$ cat src/rtl/ringosc_pkg.sv
// Shared definitions for the ring-oscillator frequency meter: FSM state
// encoding and constant width helpers used by the top, sub-module and interface.
package ringosc_pkg;

  typedef enum logic [1:0] {
    ST_IDLE   = 2'd0,
    ST_SETTLE = 2'd1,
    ST_GATE   = 2'd2,
    ST_DRAIN  = 2'd3
  } state_e;

  // Ceiling log2, never below 1 so a single-channel build still has a legal index.
  function automatic int clog2(input int value);
    int width;
    width = 1;
    while ((1 << width) < value) width++;
    return width;
  endfunction

  function automatic int max2(input int a, input int b);
    return (a > b) ? a : b;
  endfunction

endpackage

$ cat src/rtl/ringosc_freqmeter_if.sv
// Result stream of the frequency meter: one channel result per valid/ready handshake.
interface ringosc_freqmeter_if
  import ringosc_pkg::*;
#(
  parameter int CHANNELS = 5,
  parameter int CNT_W    = 24
);

  localparam int CH_W = clog2(CHANNELS);

  logic             res_valid;
  logic             res_ready;
  logic [CH_W-1:0]  res_chan;
  logic [CNT_W-1:0] res_count;
  logic             res_ovf;

  modport master (
    output res_valid,
    output res_chan,
    output res_count,
    output res_ovf,
    input  res_ready
  );

  modport slave (
    input  res_valid,
    input  res_chan,
    input  res_count,
    input  res_ovf,
    output res_ready
  );

endinterface

$ cat src/rtl/ringosc_edge_counter.sv
// One oscillator channel: two-flop synchroniser, rising-edge detect and a
// saturating edge counter. Exposes next-cycle values so a snapshot can be taken
// on the same edge that performs the final increment of a window.
module ringosc_edge_counter #(
  parameter int CNT_W = 24
) (
  input  logic             clk,
  input  logic             rst_n,
  input  logic             osc,
  input  logic             clear,
  input  logic             enable,
  output logic [CNT_W-1:0] count_d,
  output logic             ovf_d
);

  localparam logic [CNT_W-1:0] CNT_MAX = '1;

  logic [2:0]       sync_q;
  logic             rise;
  logic [CNT_W-1:0] count_q;
  logic             ovf_q;

  // NOTE: sequential state uses non-blocking assignments so every flop sees pre-edge values.
  always_ff @(posedge clk or negedge rst_n) begin
    if (!rst_n) begin
      sync_q <= '0;
    end else begin
      sync_q <= {sync_q[1:0], osc};
    end
  end

  assign rise = sync_q[1] & ~sync_q[2];

  // NOTE: every always_comb output gets a default first, so no path can infer a latch.
  always_comb begin
    count_d = count_q;
    ovf_d   = ovf_q;
    if (clear) begin
      count_d = '0;
      ovf_d   = 1'b0;
    end else if (enable && rise) begin
      if (count_q == CNT_MAX) begin
        ovf_d = 1'b1;
      end else begin
        count_d = count_q + CNT_W'(1);
      end
    end
  end

  always_ff @(posedge clk or negedge rst_n) begin
    if (!rst_n) begin
      count_q <= '0;
      ovf_q   <= 1'b0;
    end else begin
      count_q <= count_d;
      ovf_q   <= ovf_d;
    end
  end

endmodule

$ cat src/rtl/ringosc_freqmeter.sv
// Multi-channel ring-oscillator frequency meter: enable masked oscillators,
// settle, count edges of all channels over a fixed gate, then stream results.
module ringosc_freqmeter
  import ringosc_pkg::*;
#(
  parameter int CHANNELS      = 5,
  parameter int CNT_W         = 24,
  parameter int GATE_CYCLES   = 1000000,
  parameter int SETTLE_CYCLES = 1024
) (
  input  logic                clk,
  input  logic                rst_n,
  input  logic [CHANNELS-1:0] osc_in,
  output logic [CHANNELS-1:0] osc_en,
  input  logic [CHANNELS-1:0] chan_mask,
  input  logic                start,
  input  logic                continuous,
  output logic                busy,
  ringosc_freqmeter_if.master res
);

  localparam int CH_W  = clog2(CHANNELS);
  localparam int TMR_W = clog2(max2(GATE_CYCLES, SETTLE_CYCLES) + 1);

  localparam logic [TMR_W-1:0] GATE_LAST   = TMR_W'(GATE_CYCLES - 1);
  localparam logic [TMR_W-1:0] SETTLE_LAST = TMR_W'((SETTLE_CYCLES > 0) ? SETTLE_CYCLES - 1 : 0);
  localparam logic [CH_W-1:0]  LAST_CHAN   = CH_W'(CHANNELS - 1);

  state_e              state;
  state_e              next_state;
  logic [TMR_W-1:0]    timer;
  logic [CH_W-1:0]     drain_idx;
  logic [CHANNELS-1:0] mask_q;
  logic                cont_q;

  logic                res_fire;
  logic                last_fire;
  logic                cnt_clear;
  logic                cnt_run;
  logic                capture;

  logic [CNT_W-1:0]    cnt_next [CHANNELS];
  logic [CHANNELS-1:0] ovf_next;
  logic [CNT_W-1:0]    snap_count [CHANNELS];
  logic [CHANNELS-1:0] snap_ovf;

  // Handshake is decoded from the state register, keeping next_state free of output feedback.
  assign res_fire  = (state == ST_DRAIN) && res.res_ready;
  assign last_fire = res_fire && (drain_idx == LAST_CHAN);

  for (genvar i = 0; i < CHANNELS; i++) begin : g_chan
    ringosc_edge_counter #(
      .CNT_W(CNT_W)
    ) u_cnt (
      .clk    (clk),
      .rst_n  (rst_n),
      .osc    (osc_in[i]),
      .clear  (cnt_clear),
      .enable (cnt_run & mask_q[i]),
      .count_d(cnt_next[i]),
      .ovf_d  (ovf_next[i])
    );
  end

  always_ff @(posedge clk or negedge rst_n) begin
    if (!rst_n) begin
      state <= ST_IDLE;
    end else begin
      state <= next_state;
    end
  end

  always_comb begin
    next_state = state;
    unique case (state)
      ST_IDLE: begin
        if (start) next_state = (SETTLE_CYCLES == 0) ? ST_GATE : ST_SETTLE;
      end
      ST_SETTLE: begin
        if (timer == SETTLE_LAST) next_state = ST_GATE;
      end
      ST_GATE: begin
        if (timer == GATE_LAST) next_state = ST_DRAIN;
      end
      ST_DRAIN: begin
        if (last_fire) next_state = continuous ? ST_GATE : ST_IDLE;
      end
      default: next_state = ST_IDLE;
    endcase
  end

  always_comb begin
    busy          = (state != ST_IDLE);
    res.res_valid = (state == ST_DRAIN);
    res.res_chan  = drain_idx;
    res.res_count = snap_count[drain_idx];
    res.res_ovf   = snap_ovf[drain_idx];
    osc_en        = '0;
    if ((state == ST_SETTLE) || (state == ST_GATE) || ((state == ST_DRAIN) && cont_q)) begin
      osc_en = mask_q;
    end
    cnt_clear = (next_state == ST_GATE) && (state != ST_GATE);
    cnt_run   = (state == ST_GATE);
    capture   = (state == ST_GATE) && (next_state == ST_DRAIN);
  end

  // The settle and gate timers share one counter, restarted on every state change.
  always_ff @(posedge clk or negedge rst_n) begin
    if (!rst_n) begin
      timer <= '0;
    end else if (state != next_state) begin
      timer <= '0;
    end else if ((state == ST_SETTLE) || (state == ST_GATE)) begin
      timer <= timer + TMR_W'(1);
    end
  end

  always_ff @(posedge clk or negedge rst_n) begin
    if (!rst_n) begin
      mask_q <= '0;
      cont_q <= 1'b0;
    end else if ((state == ST_IDLE) && start) begin
      mask_q <= chan_mask;
      cont_q <= continuous;
    end else if (last_fire) begin
      cont_q <= continuous;
    end
  end

  always_ff @(posedge clk or negedge rst_n) begin
    if (!rst_n) begin
      drain_idx <= '0;
    end else if (res_fire) begin
      drain_idx <= (drain_idx == LAST_CHAN) ? '0 : drain_idx + CH_W'(1);
    end
  end

  // NOTE: the snapshot array is small and its reset value is visible on res_count, so it is reset.
  always_ff @(posedge clk or negedge rst_n) begin
    if (!rst_n) begin
      for (int i = 0; i < CHANNELS; i++) snap_count[i] <= '0;
      snap_ovf <= '0;
    end else if (capture) begin
      for (int i = 0; i < CHANNELS; i++) snap_count[i] <= cnt_next[i];
      snap_ovf <= ovf_next;
    end
  end

endmodule

$ cat src/flat_wrapper.sv
// flat-port wrapper written by rule: the top's interface ports become plain ports
module ringosc_freqmeter_flat import ringosc_pkg::*;
#(
  parameter int CHANNELS      = 5,
  parameter int CNT_W         = 24,
  parameter int GATE_CYCLES   = 1000000,
  parameter int SETTLE_CYCLES = 1024
)
  (clk, rst_n, osc_in, osc_en, chan_mask, start, continuous, busy, res_res_valid, res_res_chan, res_res_count, res_res_ovf, res_res_ready);
  ringosc_freqmeter_if #(.CHANNELS(CHANNELS), .CNT_W(CNT_W)) res_i ();
  input  logic clk;
  input  logic rst_n;
  input  logic [CHANNELS-1:0] osc_in;
  output logic [CHANNELS-1:0] osc_en;
  input  logic [CHANNELS-1:0] chan_mask;
  input  logic start;
  input  logic continuous;
  output logic busy;
  output wire logic [$bits(res_i.res_valid)-1:0] res_res_valid;
  output wire logic [$bits(res_i.res_chan)-1:0] res_res_chan;
  output wire logic [$bits(res_i.res_count)-1:0] res_res_count;
  output wire logic [$bits(res_i.res_ovf)-1:0] res_res_ovf;
  input wire logic [$bits(res_i.res_ready)-1:0] res_res_ready;
  assign res_res_valid = res_i.res_valid;
  assign res_res_chan = res_i.res_chan;
  assign res_res_count = res_i.res_count;
  assign res_res_ovf = res_i.res_ovf;
  assign res_i.res_ready = res_res_ready;
  ringosc_freqmeter #(.CHANNELS(CHANNELS), .CNT_W(CNT_W), .GATE_CYCLES(GATE_CYCLES), .SETTLE_CYCLES(SETTLE_CYCLES)) u_core (.clk(clk), .rst_n(rst_n), .osc_in(osc_in), .osc_en(osc_en), .chan_mask(chan_mask), .start(start), .continuous(continuous), .busy(busy), .res(res_i));
endmodule
$ cat config.mk
export PLATFORM = asap7
export DESIGN_NAME = ringosc_freqmeter_flat
export DESIGN_NICKNAME = d
export VERILOG_FILES = /design/src/rtl/ringosc_pkg.sv /design/src/rtl/ringosc_freqmeter_if.sv /design/src/rtl/ringosc_edge_counter.sv /design/src/rtl/ringosc_freqmeter.sv /design/src/flat_wrapper.sv
export SDC_FILE = /design/constraint.sdc
export NUM_CORES = 1
export LEC_CHECK = 0
export BUFFER_PORTS_ARGS = -buffer_cell BUFx2_ASAP7_75t_R
export CORE_MARGIN = 1.5
export CORE_UTILIZATION = 42
export CORNER = BC
export CTS_CLUSTER_SIZE = 30
export DETAILED_ROUTE_END_ITERATION = 10
export PLACE_DENSITY = 0.67
export SLEW_MARGIN = 20
export SYNTH_ARGS = -nofsm -noshare
export SYNTH_HDL_FRONTEND = slang
export SYNTH_HIERARCHICAL = 1
export SYNTH_MINIMUM_KEEP_SIZE = 0
export SYNTH_SLANG_ARGS = --single-unit
$ cat constraint.sdc
# times in ps, capacitances in fF
create_clock -name clk -period 310 [get_ports clk]
set_input_delay 31 -clock clk [delete_from_list [all_inputs] [get_ports clk]]
set_output_delay 31 -clock clk [all_outputs]
set_load 1 [all_outputs]
$ cat asap7_excerpts/config.mk
# From asap7/config.mk (excerpt)
# The design's config.mk overrides what is set with ?=.
export DONT_USE_CELLS          = *x1p*_ASAP7* *xp*_ASAP7*
export DONT_USE_CELLS          += SDF* ICG*
export IO_PLACER_H             ?= M4
export IO_PLACER_V             ?= M5
export PLACE_DENSITY ?= 0.60
export MIN_ROUTING_LAYER       ?= M2
export MIN_CLK_ROUTING_LAYER   ?= M4
export MAX_ROUTING_LAYER       ?= M7
$ cat asap7_excerpts/tech.lef
# From asap7/lef/asap7_tech_1x_201209.lef (excerpt)
LAYER M2
  TYPE ROUTING ;
  DIRECTION HORIZONTAL ;
  WIDTH 0.018 ;
  PITCH 0.045 0.036 ;
END M2
LAYER M3
  TYPE ROUTING ;
  DIRECTION VERTICAL ;
  PITCH 0.036 ;
  WIDTH 0.018 ;
END M3
LAYER M4
  TYPE ROUTING ;
  DIRECTION HORIZONTAL ;
  PITCH 0.048 ;
  WIDTH 0.024 ;
END M4
LAYER M5
  TYPE ROUTING ;
  DIRECTION VERTICAL ;
  PITCH 0.048 ;
  WIDTH 0.024 ;
END M5
LAYER M6
  TYPE ROUTING ;
  DIRECTION HORIZONTAL ;
  PITCH 0.064 ;
  WIDTH 0.032 ;
END M6
LAYER M7
  TYPE ROUTING ;
  DIRECTION VERTICAL ;
  PITCH 0.064 ;
  WIDTH 0.032 ;
  TYPE ROUTING ;
  DIRECTION VERTICAL ;
END M7
# From asap7/lef/asap7sc7p5t_28_R_1x_220121a.lef (excerpt)
SITE asap7sc7p5t
  CLASS CORE ;
  SIZE 0.054 BY 0.270 ;
END asap7sc7p5t
$ cat asap7_excerpts/setRC.tcl
# From asap7/setRC.tcl (excerpt)
# kohm/um and fF/um, for estimates until the routed wires are extracted.
set_layer_rc -layer M2 -resistance 4.62311E-02 -capacitance 1.84542E-01
set_layer_rc -layer M3 -resistance 3.63251E-02 -capacitance 1.53955E-01
set_layer_rc -layer M4 -resistance 2.03083E-02 -capacitance 1.89434E-01
set_layer_rc -layer M5 -resistance 1.93005E-02 -capacitance 1.71593E-01
set_layer_rc -layer M6 -resistance 1.18619E-02 -capacitance 1.76146E-01
set_layer_rc -layer M7 -resistance 1.25311E-02 -capacitance 1.47030E-01
set_wire_rc -signal -resistance 3.23151E-02 -capacitance 1.73323E-01
set_wire_rc -clock -resistance 5.13971E-02 -capacitance 1.44549E-01
$ cat asap7_excerpts/cells.lib
/* An excerpt, not the whole library; the values are those that the flow read. Cells: for some kinds
   of gate, the type with the most instances after synthesis of the first run. It also covers part
   of the worst setup path after layout of the first run. Some of that path's arcs have their delay
   table, with only the index points near the path's slews and loads. Where several tables fit an
   arc's edges, the slowest sets its delay; tables that set no delay on this path are left out. The
   other tables are samples, cut to their first index points. All files have the units and
   conditions of the first. Other cells, attributes and tables are omitted. */
/* asap7/lib/NLDM/asap7sc7p5t_AO_RVT_FF_nldm_211120.lib.gz */
library (asap7sc7p5t_AO_RVT_FF_nldm_211120) {
  delay_model : table_lookup;
  capacitive_load_unit (1,ff);
  leakage_power_unit : "1pW";
  time_unit : "1ps";
  voltage_unit : "1V";
  nom_temperature : 0;
  nom_voltage : 0.77;
  operating_conditions (PVT_0P77V_0C) {
    process : 1;
    temperature : 0;
    voltage : 0.77;
  }
  lu_table_template (delay_template_7x7_x1) {
    variable_1 : input_net_transition;
    variable_2 : total_output_net_capacitance;
  }
  cell (AO21x1_ASAP7_75t_R) {
    area : 0.08748;
    leakage_power () {
      value : 82.0151;
    }
    pin (Y) {
      direction : output;
      function : "(A1 * A2) + (B)";
      timing () {
        related_pin : "B";
        timing_sense : positive_unate;
        timing_type : combinational;
        when : "(!A1 * A2)";
        cell_fall (delay_template_7x7_x1) {
          index_1 ("5, 10, 20");
          index_2 ("0.72, 1.44, 2.88");
          values ( \
            "14.9859, 17.1689, 20.9613", \
            "16.1007, 18.2854, 22.0666", \
            "18.1893, 20.3957, 24.1997" \
          );
        }
      }
    }
    pin (A1) {
      direction : input;
      capacitance : 0.620008;
    }
    pin (A2) {
      direction : input;
      capacitance : 0.634173;
    }
    pin (B) {
      direction : input;
      capacitance : 0.634463;
    }
  }
}
/* asap7/lib/NLDM/asap7sc7p5t_INVBUF_RVT_FF_nldm_220122.lib.gz */
library (asap7sc7p5t_INVBUF_RVT_FF_nldm_211120) {
  lu_table_template (delay_template_7x7_x1) {
    variable_1 : input_net_transition;
    variable_2 : total_output_net_capacitance;
  }
  cell (BUFx2_ASAP7_75t_R) {
    area : 0.0729;
    pin (Y) {
      direction : output;
      function : "A";
      timing () {
        related_pin : "A";
        timing_sense : positive_unate;
        timing_type : combinational;
        cell_fall (delay_template_7x7_x1) {
          index_1 ("5, 10");
          index_2 ("1.44, 2.88");
          values ( \
            "13.3951, 15.6055", \
            "15.033, 17.2451" \
          );
        }
      }
    }
    pin (A) {
      direction : input;
      capacitance : 0.577042;
    }
  }
  cell (BUFx6f_ASAP7_75t_R) {
    area : 0.1458;
    pin (Y) {
      direction : output;
      function : "A";
      timing () {
        related_pin : "A";
        timing_sense : positive_unate;
        timing_type : combinational;
        cell_fall (delay_template_7x7_x1) {
          index_1 ("5, 10, 20");
          index_2 ("2.88, 5.76, 11.52");
          values ( \
            "11.6621, 13.293, 16.0337", \
            "13.3651, 14.9841, 17.745", \
            "16.4406, 18.0847, 20.795" \
          );
        }
      }
    }
    pin (A) {
      direction : input;
      capacitance : 1.33316;
    }
  }
}
/* asap7/lib/NLDM/asap7sc7p5t_OA_RVT_FF_nldm_211120.lib.gz */
library (asap7sc7p5t_OA_RVT_FF_nldm_211120) {
  lu_table_template (delay_template_7x7_x1) {
    variable_1 : input_net_transition;
    variable_2 : total_output_net_capacitance;
  }
  cell (OA211x2_ASAP7_75t_R) {
    area : 0.11664;
    pin (Y) {
      direction : output;
      function : "(A1 * B * C) + (A2 * B * C)";
      timing () {
        related_pin : "A2";
        timing_sense : positive_unate;
        timing_type : combinational;
        cell_fall (delay_template_7x7_x1) {
          index_1 ("80, 160");
          index_2 ("1.44, 2.88");
          values ( \
            "40.6716, 43.6046", \
            "52.8442, 56.0481" \
          );
        }
      }
    }
    pin (A1) {
      direction : input;
      capacitance : 0.541166;
    }
    pin (A2) {
      direction : input;
      capacitance : 0.570419;
    }
    pin (B) {
      direction : input;
      capacitance : 0.437017;
    }
    pin (C) {
      direction : input;
      capacitance : 0.447261;
    }
  }
  cell (OA21x2_ASAP7_75t_R) {
    area : 0.10206;
    pin (Y) {
      direction : output;
      function : "(A1 * B) + (A2 * B)";
      timing () {
        related_pin : "A2";
        timing_sense : positive_unate;
        timing_type : combinational;
        cell_fall (delay_template_7x7_x1) {
          index_1 ("10, 20");
          index_2 ("1.44, 2.88");
          values ( \
            "18.2879, 20.7219", \
            "21.2878, 23.7336" \
          );
        }
      }
    }
    pin (A1) {
      direction : input;
      capacitance : 0.618357;
    }
    pin (A2) {
      direction : input;
      capacitance : 0.64849;
    }
    pin (B) {
      direction : input;
      capacitance : 0.636321;
    }
  }
}
/* asap7/lib/NLDM/asap7sc7p5t_SIMPLE_RVT_FF_nldm_211120.lib.gz */
library (asap7sc7p5t_SIMPLE_RVT_FF_nldm_250407) {
  cell (NOR2x1_ASAP7_75t_R) {
    area : 0.08748;
    cell_leakage_power : 45.8729;
    leakage_power () {
      value : 45.8729;
    }
    pin (Y) {
      direction : output;
      function : "(!A * !B)";
    }
    pin (A) {
      direction : input;
      capacitance : 1.08944;
    }
    pin (B) {
      direction : input;
      capacitance : 1.10419;
    }
  }
}
/* asap7/lib/NLDM/asap7sc7p5t_SEQ_RVT_FF_nldm_220123.lib */
library (asap7sc7p5t_SEQ_RVT_FF_nldm_220123) {
  lu_table_template (delay_template_7x7) {
    variable_1 : input_net_transition;
    variable_2 : total_output_net_capacitance;
  }
  power_lut_template (passive_power_template_7x1) {
    variable_1 : input_transition_time;
  }
  cell (DFFASRHQNx1_ASAP7_75t_R) {
    area : 0.37908;
    leakage_power () {
      value : 190.671;
    }
    pin (QN) {
      direction : output;
      function : "IQN";
      timing () {
        related_pin : "CLK";
        timing_sense : non_unate;
        timing_type : rising_edge;
        cell_fall (delay_template_7x7) {
          index_1 ("10, 20");
          index_2 ("1.44, 2.88");
          values ( \
            "41.9779, 48.2945", \
            "44.7739, 51.0991" \
          );
        }
      }
    }
    pin (CLK) {
      direction : input;
      capacitance : 0.503152;
      internal_power () {
        when : "(!D * !RESETN * !SETN * !QN)";
        rise_power (passive_power_template_7x1) {
          index_1 ("5, 10, 20");
          values ( \
            "0.3345, 0.32966, 0.324972" \
          );
        }
      }
    }
    pin (D) {
      direction : input;
      capacitance : 0.623429;
    }
    pin (RESETN) {
      direction : input;
      capacitance : 0.802909;
    }
    pin (SETN) {
      direction : input;
      capacitance : 1.16446;
    }
    ff (IQN,IQNN) {
      clear : "!SETN";
      clocked_on : "CLK";
      next_state : "!D";
      preset : "!RESETN";
    }
  }
}
; Cells and area after synthesis of the first run, for the excerpt's cell types
[synth_cell_usage]
columns = cell, count, area_um2
row1 = DFFASRHQNx1, 296, 112.208
row2 = AO21x1, 185, 16.184
row3 = NOR2x1, 181, 15.834
row4 = OA211x2, 65, 7.582
row5 = OA21x2, 41, 4.184
row6 = BUFx2, 40, 2.916
row7 = BUFx6f, 6, 0.875
row8 = types not in the excerpt (33), 707, 66.937
row9 = total, 1521, 226.719

; Cell delays on the worst setup path of the routed design of the first run
; With extracted wires. A load is pins plus wire; the timer also models wire resistance, so a delay can differ from the table's value at that load.
[layout_path_start]
path_kind = flip-flop to output port
launch_clock_arrival_ps = 67.0
[layout_path_arcs]
columns = cell, arc, edge_in_out, wire_delay_in_ps, input_slew_ps, load_fF, cell_delay_ps, out_arrival_ps
row1 = DFFASRHQNx1, CLK to QN, rise to fall, 0.0, 14.7, 1.45, 43.3, 110.3
row2 = BUFx6f, A to Y, fall to fall, 0.1, 19.1, 5.65, 17.6, 128.0
row3 = BUFx16f, A to Y, fall to fall, 0.4, 8.8, 53.32, 15.6, 144.0
row4 = OA211x2, A2 to Y, fall to fall, 31.8, 102.0, 1.53, 44.2, 219.9
row5 = OA21x2, A2 to Y, fall to fall, 0.2, 12.8, 1.74, 19.5, 239.7
row6 = AO21x1, B to Y, fall to fall, 0.3, 9.7, 0.72, 16.0, 256.0
row7 = BUFx2, A to Y, fall to fall, 0.1, 9.2, 1.32, 14.5, 270.6
[layout_path_end]
t_arrival_ps = 270.8
t_required_ps = 279.0
setup_slack_ps = 8.2

==> impl_metrics.yaml, run 1 <==
clocking:
  cts_buffer_depth: 3
  cts_tree: "built"
  clock_latency_ps: 70
  clock-sinks: 296
  h-tree-depth: 1
  clkTransAtPathRegs_ps: 15
  cts_root_buf: "BUFx8"
  cts-buffers-inserted: 17
placed_design:
  pre_cts_slack_ps: 29.86
  dp.final_hpwl_um: 3503
  routabilityCongestion: 0.5712
  dpl_cell_area_um2: 244.4
  portBuffers: 49
final_layout:
  nets: 1901
  fillCellCount: 2655
  multi_input_area_um2: 100.4
  register_area_um2: 112.2
  antenna_cells: 0
  fin_area_um2: 254.6
  drive_above_1_share_pct: 20.45
  syn2layout_area_growth_pct: 12.30
worst_setup_path:
  worst-endpoint-arrival_ps: 271
  crit_type: "flop to output pin"
  crit_fanout: 51
  cp-end-kind: "output pin"
  cp-start-kind: "flop"
  reg2reg_depth: 11
  required_ps: 279
grt:
  grt_pass1_vias: 13660
  gr-usage-all-layers_pct: 8.140
  grt_max_degree: 103
  grt_pass1_wl_um: 7383
  gr-total-overflow: 0
routing:
  drt-total-wl_um: 4863
  avgViaCountPerCell: 7.481
  wl_m3_um: 2413
  postRouteAntennaNets: 0
  first_pass_iters: 4
  drtIter0Drc: 472
  wl_m4_um: 465
  wl_per_cell_um: 2.353
  vias: 15460
  wl_m2_um: 1912
  drcViolationCount: 0
floorplan:
  die_x_um: 26.23
  core_um2: 532.9
  start_util_pct: 42.54
  die_area_um2: 688.2
  ios: 50
  die_h_um: 26.23
  rows: 85
timing:
  post-route-min-period_ps: 301.8
  clock.fmax_mhz: 3314
  finalCritPeriodShare_pct: 97.35
  tightest_slew_ps: 188.9
  slew_headroom_pct: 40.97
  drv_slew: 0
  setup_tns_ps: 0
  clock_skew_ps: 8.388
  finalSetupViolations: 0
  finalHoldViolations: 0
  rsz0062_at_grt: "no"
  postLayoutSetupSlackWorst_ps: 8.229
synth:
  yosys_warnings: 38
  syn_inst: 1521
  avgSynthCellArea_um2: 0.1491
  syn-cell-area_um2: 226.7
  yosysUniqueCellTypes: 40
  synth-seq-cells: 296
  yosysSeqAreaShare_pct: 49.49
power:
  power_density_mw_per_mm2: 7954
  leakagePower_nw: 130.3
  finalPower_mw: 2.025
  vdd.ir_drop.worst_mv: 4.015
hold_path:
  hold_path.class: "primary input to asynchronous set/reset pin"
run:
  max_cap_viol_count: 0
status:
  status: "finished, final reports clean"
layout by cell type (no fill, tap or decap), types with 23 or more instances in the layout:
cell,netlist,final
NAND2x1,102,102
OR3x1,69,69
OA211x2,65,65
NOR2x1,181,180
OR5x1,23,23
BUFx3,18,30
AND3x1,64,64
TIEHIx1,6,296
OR4x1,52,52
DFFASRHQNx1,296,296
OA21x2,41,41
BUFx2,40,92
INVx1,137,137
OAI21x1,39,39
AO21x1,185,185
AND2x2,33,33
synth_stat cells (all sizes together):
| master | number | area, um^2 |
|---|---|---|
| DFFASRHQN | 296 | 112.2 |
| AO21 | 191 | 16.80 |
| NOR2 | 181 | 15.83 |
| INV | 137 | 5.992 |
| NAND2 | 103 | 9.069 |
| OR3 | 79 | 7.086 |
| BUF | 76 | 7.873 |
| AND3 | 68 | 6.007 |
| OA211 | 65 | 7.582 |
| OR4 | 61 | 6.357 |
| OA21 | 41 | 4.184 |
| OAI21 | 39 | 4.549 |
| AND2 | 33 | 2.887 |
| OR5 | 23 | 2.683 |
| OR2 | 20 | 1.895 |
| AOI21 | 19 | 2.216 |
| XOR2 | 18 | 2.887 |
| NOR3 | 15 | 2.406 |
| XNOR2 | 15 | 2.406 |
| AOI211 | 14 | 2.449 |
| AND4 | 7 | 0.7144 |
| TIEHI | 6 | 0.2624 |
| OAI22 | 5 | 0.7290 |
| NAND3 | 4 | 0.6415 |
| AND5 | 2 | 0.4082 |
| AO211 | 1 | 0.2333 |
| AO22 | 1 | 0.1312 |
| AO31 | 1 | 0.2333 |
logic make-up (layout without fill, tap and decap cells):
family                 count (synthesis)  in the layout  share of synthesized area, %
AND/OR/NAND/NOR                      596            596                         24.69
AO/OA/AOI/OAI                        377            377                         17.25
flip-flops                           296            296                         49.49
buffers and inverters                213            299                         6.116
XOR/XNOR                              33             33                         2.334
other                                  6            296                        0.1158
metrics by stage:
stage / cells / utilization (%) / hold slack [ps]
floorplan: 1811 / - / 14.10
global placement: 1994 / 45.87 / 31.08
detailed placement: 1994 / 45.87 / 31.30
CTS: 2065 / 47.69 / 1.746
global route: 2067 / 47.78 / 1.112
finish: 2067 / 47.78 / 0.5903
flip-flops by register name (all words and copies together) (netlist names):
register	flops
u_core/snap_ovf	5
u_core/g_chan.u_cnt/sync_q	15
u_core/cont_q	1
u_core/res.res_chan	3
u_core/timer	20
u_core/snap_count	120
u_core/mask_q	5
u_core/state	2
u_core/g_chan.u_cnt/ovf_q	5
u_core/g_chan.u_cnt/count_q	120
final timing paths:
check | start | end | slack (ps)
worst max-delay path | u_core/res.res_chan[0]$_DFFE_PN0P_ | res_res_count[15] | 8
worst min-delay path | rst_n | u_core/g_chan[2].u_cnt/ovf_q$_DFF_PN0_ | 0.6
worst max register to register | u_core/res.res_chan[0]$_DFFE_PN0P_ | u_core/snap_count[115]$_DFFE_PN0P_ | 18
worst min register to register | u_core/g_chan[2].u_cnt/sync_q[0]$_DFF_PN0_ | u_core/g_chan[2].u_cnt/sync_q[1]$_DFF_PN0_ | 31
max in group asynchronous | rst_n | u_core/snap_count[108]$_DFFE_PN0P_ | 231
min in group clk | continuous | u_core/cont_q$_DFFE_PN0P_ | 7
critical path: stages, from the launching register on:
cell and delay, ps:
DFFASRHQNx1 43, BUFx6f 18, BUFx16f 16, OA211x2 44
OA21x2 20, AO21x1 16, BUFx2 15
repair_timing:
item	in CTS	in global routing
hold endpoints to repair	32	0
hold buffers	41	0
setup buffers	0	1
setup endpoints to repair	8	21
gates cloned	0	1
pin swaps	0	15
gates resized for setup	2	5
where the power goes:
group	switching, mW	internal [mW]	leakage [nW]	total, mW
combinational	0.0677	0.0133	92.8	0.0811
clock	0.522	0.550	6.34	1.07
sequential	0.00355	0.869	31.2	0.872
total	0.593	1.43	130	2.03
layer usage:
metal / part of all wire [%] / global-route usage [%]
M6: 0 / 0
M2: 39 / 20.49
M4: 9.6 / 1.837
M7: 0 / 0
M3: 50 / 16.40
M5: 1.5 / 0.9740
cell type report:
cell class | instances | share of cell area [%]
sequential | 296 | 44.07
inverter | 137 | 2.354
clock buffer | 23 | 2.331
tie | 296 | 5.085
clock inverter | 7 | 0.2577
multi-input combinational | 1006 | 39.45
tap | 170 | 1.947
timing repair buffer | 132 | 4.507
Power figures use the tool's default switching activity.
==> inputs of run 2 (changes only) <==
--- a/config.mk
+++ b/config.mk
@@ -6,12 +6,15 @@
 export NUM_CORES = 1
 export LEC_CHECK = 0
 export BUFFER_PORTS_ARGS = -buffer_cell BUFx2_ASAP7_75t_R
+export CELL_PAD_IN_SITES_DETAIL_PLACEMENT = 0
+export CELL_PAD_IN_SITES_GLOBAL_PLACEMENT = 1
 export CORE_MARGIN = 1.5
 export CORE_UTILIZATION = 42
 export CORNER = BC
 export CTS_CLUSTER_SIZE = 30
 export DETAILED_ROUTE_END_ITERATION = 10
-export PLACE_DENSITY = 0.67
+export PLACE_DENSITY = 0.76
+export SETUP_SLACK_MARGIN = 10.0
 export SLEW_MARGIN = 20
 export SYNTH_ARGS = -nofsm -noshare
 export SYNTH_HDL_FRONTEND = slang
==> impl_metrics.yaml, run 2 (synthesis gave the netlist of run 1 again) <==
grt:
  grt_pass1_vias: 13490
  grt_max_degree: 77
  gr-total-overflow: 0
  gr-usage-all-layers_pct: 8.448
  grt_pass1_wl_um: 7614
clocking:
  cts_tree: "built"
  clock_latency_ps: 70
  clock-sinks: 296
  h-tree-depth: 1
  cts-buffers-inserted: 17
  cts_buffer_depth: 3
  clkTransAtPathRegs_ps: 17
  cts_root_buf: "BUFx8"
routing:
  drcViolationCount: 0
  postRouteAntennaNets: 0
  avgViaCountPerCell: 7.528
  wl_m2_um: 1994
  first_pass_iters: 4
  vias: 15660
  drt-total-wl_um: 5045
  wl_per_cell_um: 2.425
  drtIter0Drc: 412
  wl_m4_um: 391
  wl_m3_um: 2588
run:
  max_cap_viol_count: 0
worst_setup_path:
  crit_type: "flop to flop"
  crit_fanout: 23
  required_ps: 361
  rrSetupSlack_ps: 19
  cp-end-kind: "flop"
  cp-start-kind: "flop"
  worst-endpoint-arrival_ps: 342
final_layout:
  biggestRegsByFlops: "u_core/g_chan.u_cnt/count_q: 120 flops, u_core/snap_count: 120 flops, u_core/timer: 20 flops"
  syn2layout_area_growth_pct: 12.89
  drive_above_1_share_pct: 21.15
  antenna_cells: 0
  nets: 1916
  final_cell_count_no_fill: 2080
  final_cell_mix: "DFFASRHQNx1, TIEHIx1, AO21x1, NOR2x1, INVx1"
power:
  p_int_mw: 1.364
  combPwrFrac_pct: 4.3
  power.share.clock_pct: 51.5
  vdd.ir_drop.worst_mv: 4.216
  power_density_mw_per_mm2: 7702
  leakagePower_nw: 132.8
  p_seq_share_pct: 44.2
  power_switching_mw: 0.6069
  p_sw_share_pct: 30.78
timing:
  clock_skew_ps: 9.017
  rsz0062_at_grt: "no"
  slew_headroom_pct: 49.73
  setup_tns_ps: 0
  drv_slew: 0
  clock.fmax_mhz: 3441
  finalHoldViolations: 0
  finalCritPeriodShare_pct: 93.74
  post-route-min-period_ps: 290.6
  tightest_slew_ps: 160.8
  finalSetupViolations: 0
floorplan:
  core_um2: 532.9
  die_area_um2: 688.2
  start_util_pct: 42.54
  rows: 85
  die_h_um: 26.23
  ios: 50
  die_x_um: 26.23
status:
  status: "finished, final reports clean"
placed_design:
  dp.cells: 1998
  dp.final_hpwl_um: 3490
  routabilityCongestion: 0.5646
  portBuffers: 49
hold_path:
  hold_path.class: "primary input to asynchronous set/reset pin"
-- run 2: area by class of cell --
type | instances | area [um^2]
tie cells | 296 | 12.95
clock buffers | 17 | 5.016
well taps | 170 | 4.957
repair buffers | 147 | 13.24
inverters | 137 | 6.022
fillers | 2751 | 276.9
flip-flops and latches | 296 | 112.2
multi-input cells | 1006 | 100.6
clock inverters | 11 | 1.006
-- run 2: layer usage --
metal  part of all wire (%)  GRT usage (%)  up-vias
M3                       51          17.74      820
M5                      1.4         0.9683        0
M1                        -              -     5656
M6                        0              0        0
M2                       40          21.14     9137
M4                      7.8          1.131       45
M7                        0              0        -
-- run 2: worst paths after layout --
kind	from	endpoint	cells past startpoint
min in group clk	continuous	u_core/cont_q$_DFFE_PN0P_	4
worst max-delay path	u_core/res.res_chan[0]$_DFFE_PN0P_	u_core/snap_count[95]$_DFFE_PN0P_	9
worst min register to register	u_core/g_chan[1].u_cnt/sync_q[0]$_DFF_PN0_	u_core/g_chan[1].u_cnt/sync_q[1]$_DFF_PN0_	1
worst max register to register	u_core/res.res_chan[0]$_DFFE_PN0P_	u_core/snap_count[95]$_DFFE_PN0P_	9
max in group asynchronous	rst_n	u_core/snap_count[48]$_DFFE_PN0P_	4
worst min-delay path	rst_n	u_core/g_chan[0].u_cnt/count_q[15]$_DFF_PN0_	4
-- run 2: critical path, cell delays in order (launching register included) --
cell	delay, ps
DFFASRHQNx1	49
BUFx3	17
NAND2x1	10
OR3x1	30
OR3x1	25
OA211x2	37
BUFx6f	27
OR5x1	37
OAI22x1	14
AO21x1	15
-- run 2: power groups by stage --
| stage | Combinational [mW] | Sequential, mW | Clock [mW] |
|---|---|---|---|
| floorplan | 0.0342 | 0.894 | 0 |
| CTS | 0.0835 | 0.873 | 1.03 |
| finish | 0.0842 | 0.871 | 1.02 |
| global placement | 0.0723 | 0.895 | 0 |
| global route | 0.0918 | 0.870 | 1.06 |
| detailed placement | 0.0729 | 0.895 | 0 |
-- run 2: through the flow --
stage	instance area, um^2	setup WS [ps]	utilization (%)	hold slack (ps)	total power, mW
final	256.0	19.42	48.03	4.488	1.971
after global routing	256.0	9.765	48.03	0.7698	2.025
after CTS	254.9	9.808	47.84	0.8348	1.984
after detailed placement	244.6	27.07	45.90	31.29	0.9677
after global placement	244.6	30.49	45.90	31.27	0.9671
after floorplan	239.4	20.52	-	14.10	0.9285
-- run 2: what timing repair did --
action / CTS / global route
gates cloned: 2 / 3
pin swaps: 9 / 7
setup buffers: 4 / 4
hold buffers: 41 / 0
endpoints found under the setup margin: 25 / 31
hold endpoints to repair: 90 / 0
==> inputs of run 3 (changes only) <==
--- a/config.mk
+++ b/config.mk
@@ -5,15 +5,16 @@
 export SDC_FILE = /design/constraint.sdc
 export NUM_CORES = 1
 export LEC_CHECK = 0
+export ABC_AREA = 1
 export BUFFER_PORTS_ARGS = -buffer_cell BUFx2_ASAP7_75t_R
 export CELL_PAD_IN_SITES_DETAIL_PLACEMENT = 0
 export CELL_PAD_IN_SITES_GLOBAL_PLACEMENT = 1
 export CORE_MARGIN = 1.5
-export CORE_UTILIZATION = 42
+export CORE_UTILIZATION = 45
 export CORNER = BC
 export CTS_CLUSTER_SIZE = 30
 export DETAILED_ROUTE_END_ITERATION = 10
-export PLACE_DENSITY = 0.76
+export PLACE_DENSITY = 0.81
 export SETUP_SLACK_MARGIN = 10.0
 export SLEW_MARGIN = 20
 export SYNTH_ARGS = -nofsm -noshare
==> impl_metrics.yaml, run 3 <==
worst_setup_path:
  cp-end-kind: "output pin"
  required_ps: 279
  worst-endpoint-arrival_ps: 266
  reg2reg_depth: 11
  crit_type: "flop to output pin"
  cp-start-kind: "flop"
  crit_fanout: 10
synth:
  synth-seq-cells: 296
  yosysTopAreaCellShare_pct: 43.46
  yosysUniqueCellTypes: 33
  async_flop_share_pct: 100.0
  synth.area.top_cells: "DFFASRHQNx1, NAND2x1, OA21x2"
  avgSynthCellArea_um2: 0.1415
  yosys_warnings: 38
  synth.most_common_cell: "DFFASRHQNx1"
  yosysTopAreaCell: "DFFASRHQNx1"
  netlist_top_cells_count: "DFFASRHQNx1, INVx1, NAND2x1"
  syn_inst: 1825
  synthFlopType: "DFFASRHQNx1"
  yosysSeqAreaShare_pct: 43.46
  syn-cell-area_um2: 258.2
placed_design:
  dp.final_hpwl_um: 4087
  dp.cells: 2321
  dpl_cell_area_um2: 279.7
  routabilityCongestion: 0.5631
  portBuffers: 49
grt:
  gr-usage-all-layers_pct: 8.913
  grt_pass1_vias: 15550
  grt_max_degree: 68
  gr-total-overflow: 0
  grt_pass1_wl_um: 8445
clocking:
  cts-buffers-inserted: 18
  clkTransAtPathRegs_ps: 14
  h-tree-depth: 1
  cts_tree: "built"
  cts_root_buf: "BUFx8"
  clock-sinks: 296
  cts_buffer_depth: 3
  clock_latency_ps: 68
routing:
  wl_per_cell_um: 2.264
  drtIter0Drc: 394
  avgViaCountPerCell: 7.028
  vias: 16940
  drcViolationCount: 0
  postRouteAntennaNets: 0
  first_pass_iters: 4
  drt-total-wl_um: 5458
timing:
  clock_skew_ps: 6.852
  hold_ws_ps: 8.053
  tightest_slew_ps: 235.0
  rsz0062_at_grt: "yes"
  finalHoldViolations: 0
  finalSetupViolations: 0
  finalCritPeriodShare_pct: 95.83
  post-route-min-period_ps: 297.1
  slew_headroom_pct: 26.55
  clock.fmax_mhz: 3366
  drv_slew: 0
  setup_tns_ps: 0
hold_path:
  hold_path.class: "primary input to asynchronous set/reset pin"
final_layout:
  fillCellCount: 2815
  antenna_cells: 0
  final_cell_mix: "DFFASRHQNx1, TIEHIx1, NAND2x1, INVx1, NOR2x1"
  nets: 2238
  final_cell_count_no_fill: 2411
  fin_area_um2: 292.5
  syn2layout_area_growth_pct: 13.32
  biggestRegsByFlops: "u_core/g_chan.u_cnt/count_q: 120 flops, u_core/snap_count: 120 flops, u_core/timer: 20 flops"
  drive_above_1_share_pct: 25.55
floorplan:
  core_um2: 568.4
  start_util_pct: 45.42
  die_x_um: 26.95
  rows: 88
  die_h_um: 26.95
  ios: 50
  die_area_um2: 726.4
power:
  p_sw_share_pct: 44.04
  combPwrFrac_pct: 41.1
  power_density_mw_per_mm2: 12260
  leakagePower_nw: 142.3
  vdd.ir_drop.worst_mv: 5.213
  power_switching_mw: 1.580
  power.share.clock_pct: 32.6
  p_int_mw: 2.007
  p_seq_share_pct: 26.4
run:
  max_cap_viol_count: 0
status:
  status: "finished, final reports clean"
run 3: final timing paths:
check	start	endpoint	slack, ps
worst max-delay path	u_core/res.res_chan[1]$_DFFE_PN0P_	res_res_count[13]	13
worst min-delay path	rst_n	u_core/g_chan[1].u_cnt/count_q[22]$_DFF_PN0_	8
worst max register to register	u_core/state[0]$_DFF_PN0_	u_core/snap_count[111]$_DFFE_PN0P_	22
worst min register to register	u_core/g_chan[2].u_cnt/sync_q[0]$_DFF_PN0_	u_core/g_chan[2].u_cnt/sync_q[1]$_DFF_PN0_	31
max in group asynchronous	rst_n	u_core/snap_count[4]$_DFFE_PN0P_	207
min in group clk	osc_in[3]	u_core/g_chan[3].u_cnt/sync_q[0]$_DFF_PN0_	9
run 3: stage by stage:
stage | total power, mW | utilization (%) | setup slack (ps)
3_3_place_gp | 2.292 | 49.20 | 17.67
5_1_grt | 3.701 | 51.47 | 4.946
3_5_place_dp | 2.303 | 49.20 | 15.01
6_report | 3.587 | 51.47 | 12.92
4_1_cts | 3.532 | 51.23 | 11.94
2_1_floorplan | 2.057 | - | 21.27
run 3: layout make-up:
type	count	area [um^2]	area share, %
tie cells	296	12.95	4.426
clock buffers	26	6.853	2.342
clock inverters	6	0.7873	0.2691
multi-input cells	1195	129.7	44.34
inverters	272	12.26	4.191
well taps	176	5.132	1.754
repair buffers	144	12.64	4.321
flip-flops and latches	296	112.2	38.36
run 3: kinds of logic after synthesis:
group	synth area share, %
AOI/OAI and AO/OA	20.07
xor gates and xnor gates	0.5591
buffers and inverters	6.449
DFF	43.46
other	0.1017
and+or+nand+nor	29.36
run 3: timing repair:
item                       4_1_cts  5_1_grt
resized for setup               10       12
setup endpoints to repair       33       73
pin swaps                        0        6
setup buffers                    5        7
hold endpoints to repair        82        0
gates cloned                     1        3
hold buffers                    42        0
run 3: critical path, cell delays in order, from the launching register on:
cell and delay [ps]:
DFFASRHQNx1 46, BUFx3 19, BUFx3 18, NOR2x1 29, AO22x1 36, OA21x2 20, AO21x1 15, BUFx2 14
run 3: power groups by stage:
stage	clock, mW	sequential, mW	combinational [mW]
finish	1.17	0.946	1.47
global route	1.22	0.948	1.53
CTS	1.18	0.949	1.41
detailed placement	0	0.982	1.32
global placement	0	0.980	1.31
floorplan	0	0.951	1.11
run 3: routing by layer:
metal,vias to the layer above,wire length [um],track usage [%]
M7,-,0,0
M6,0,0,0
M5,0,95,1.080
M4,69,465,1.739
M3,813,2892,19.52
M2,9758,2005,20.77
M1,6304,-,-
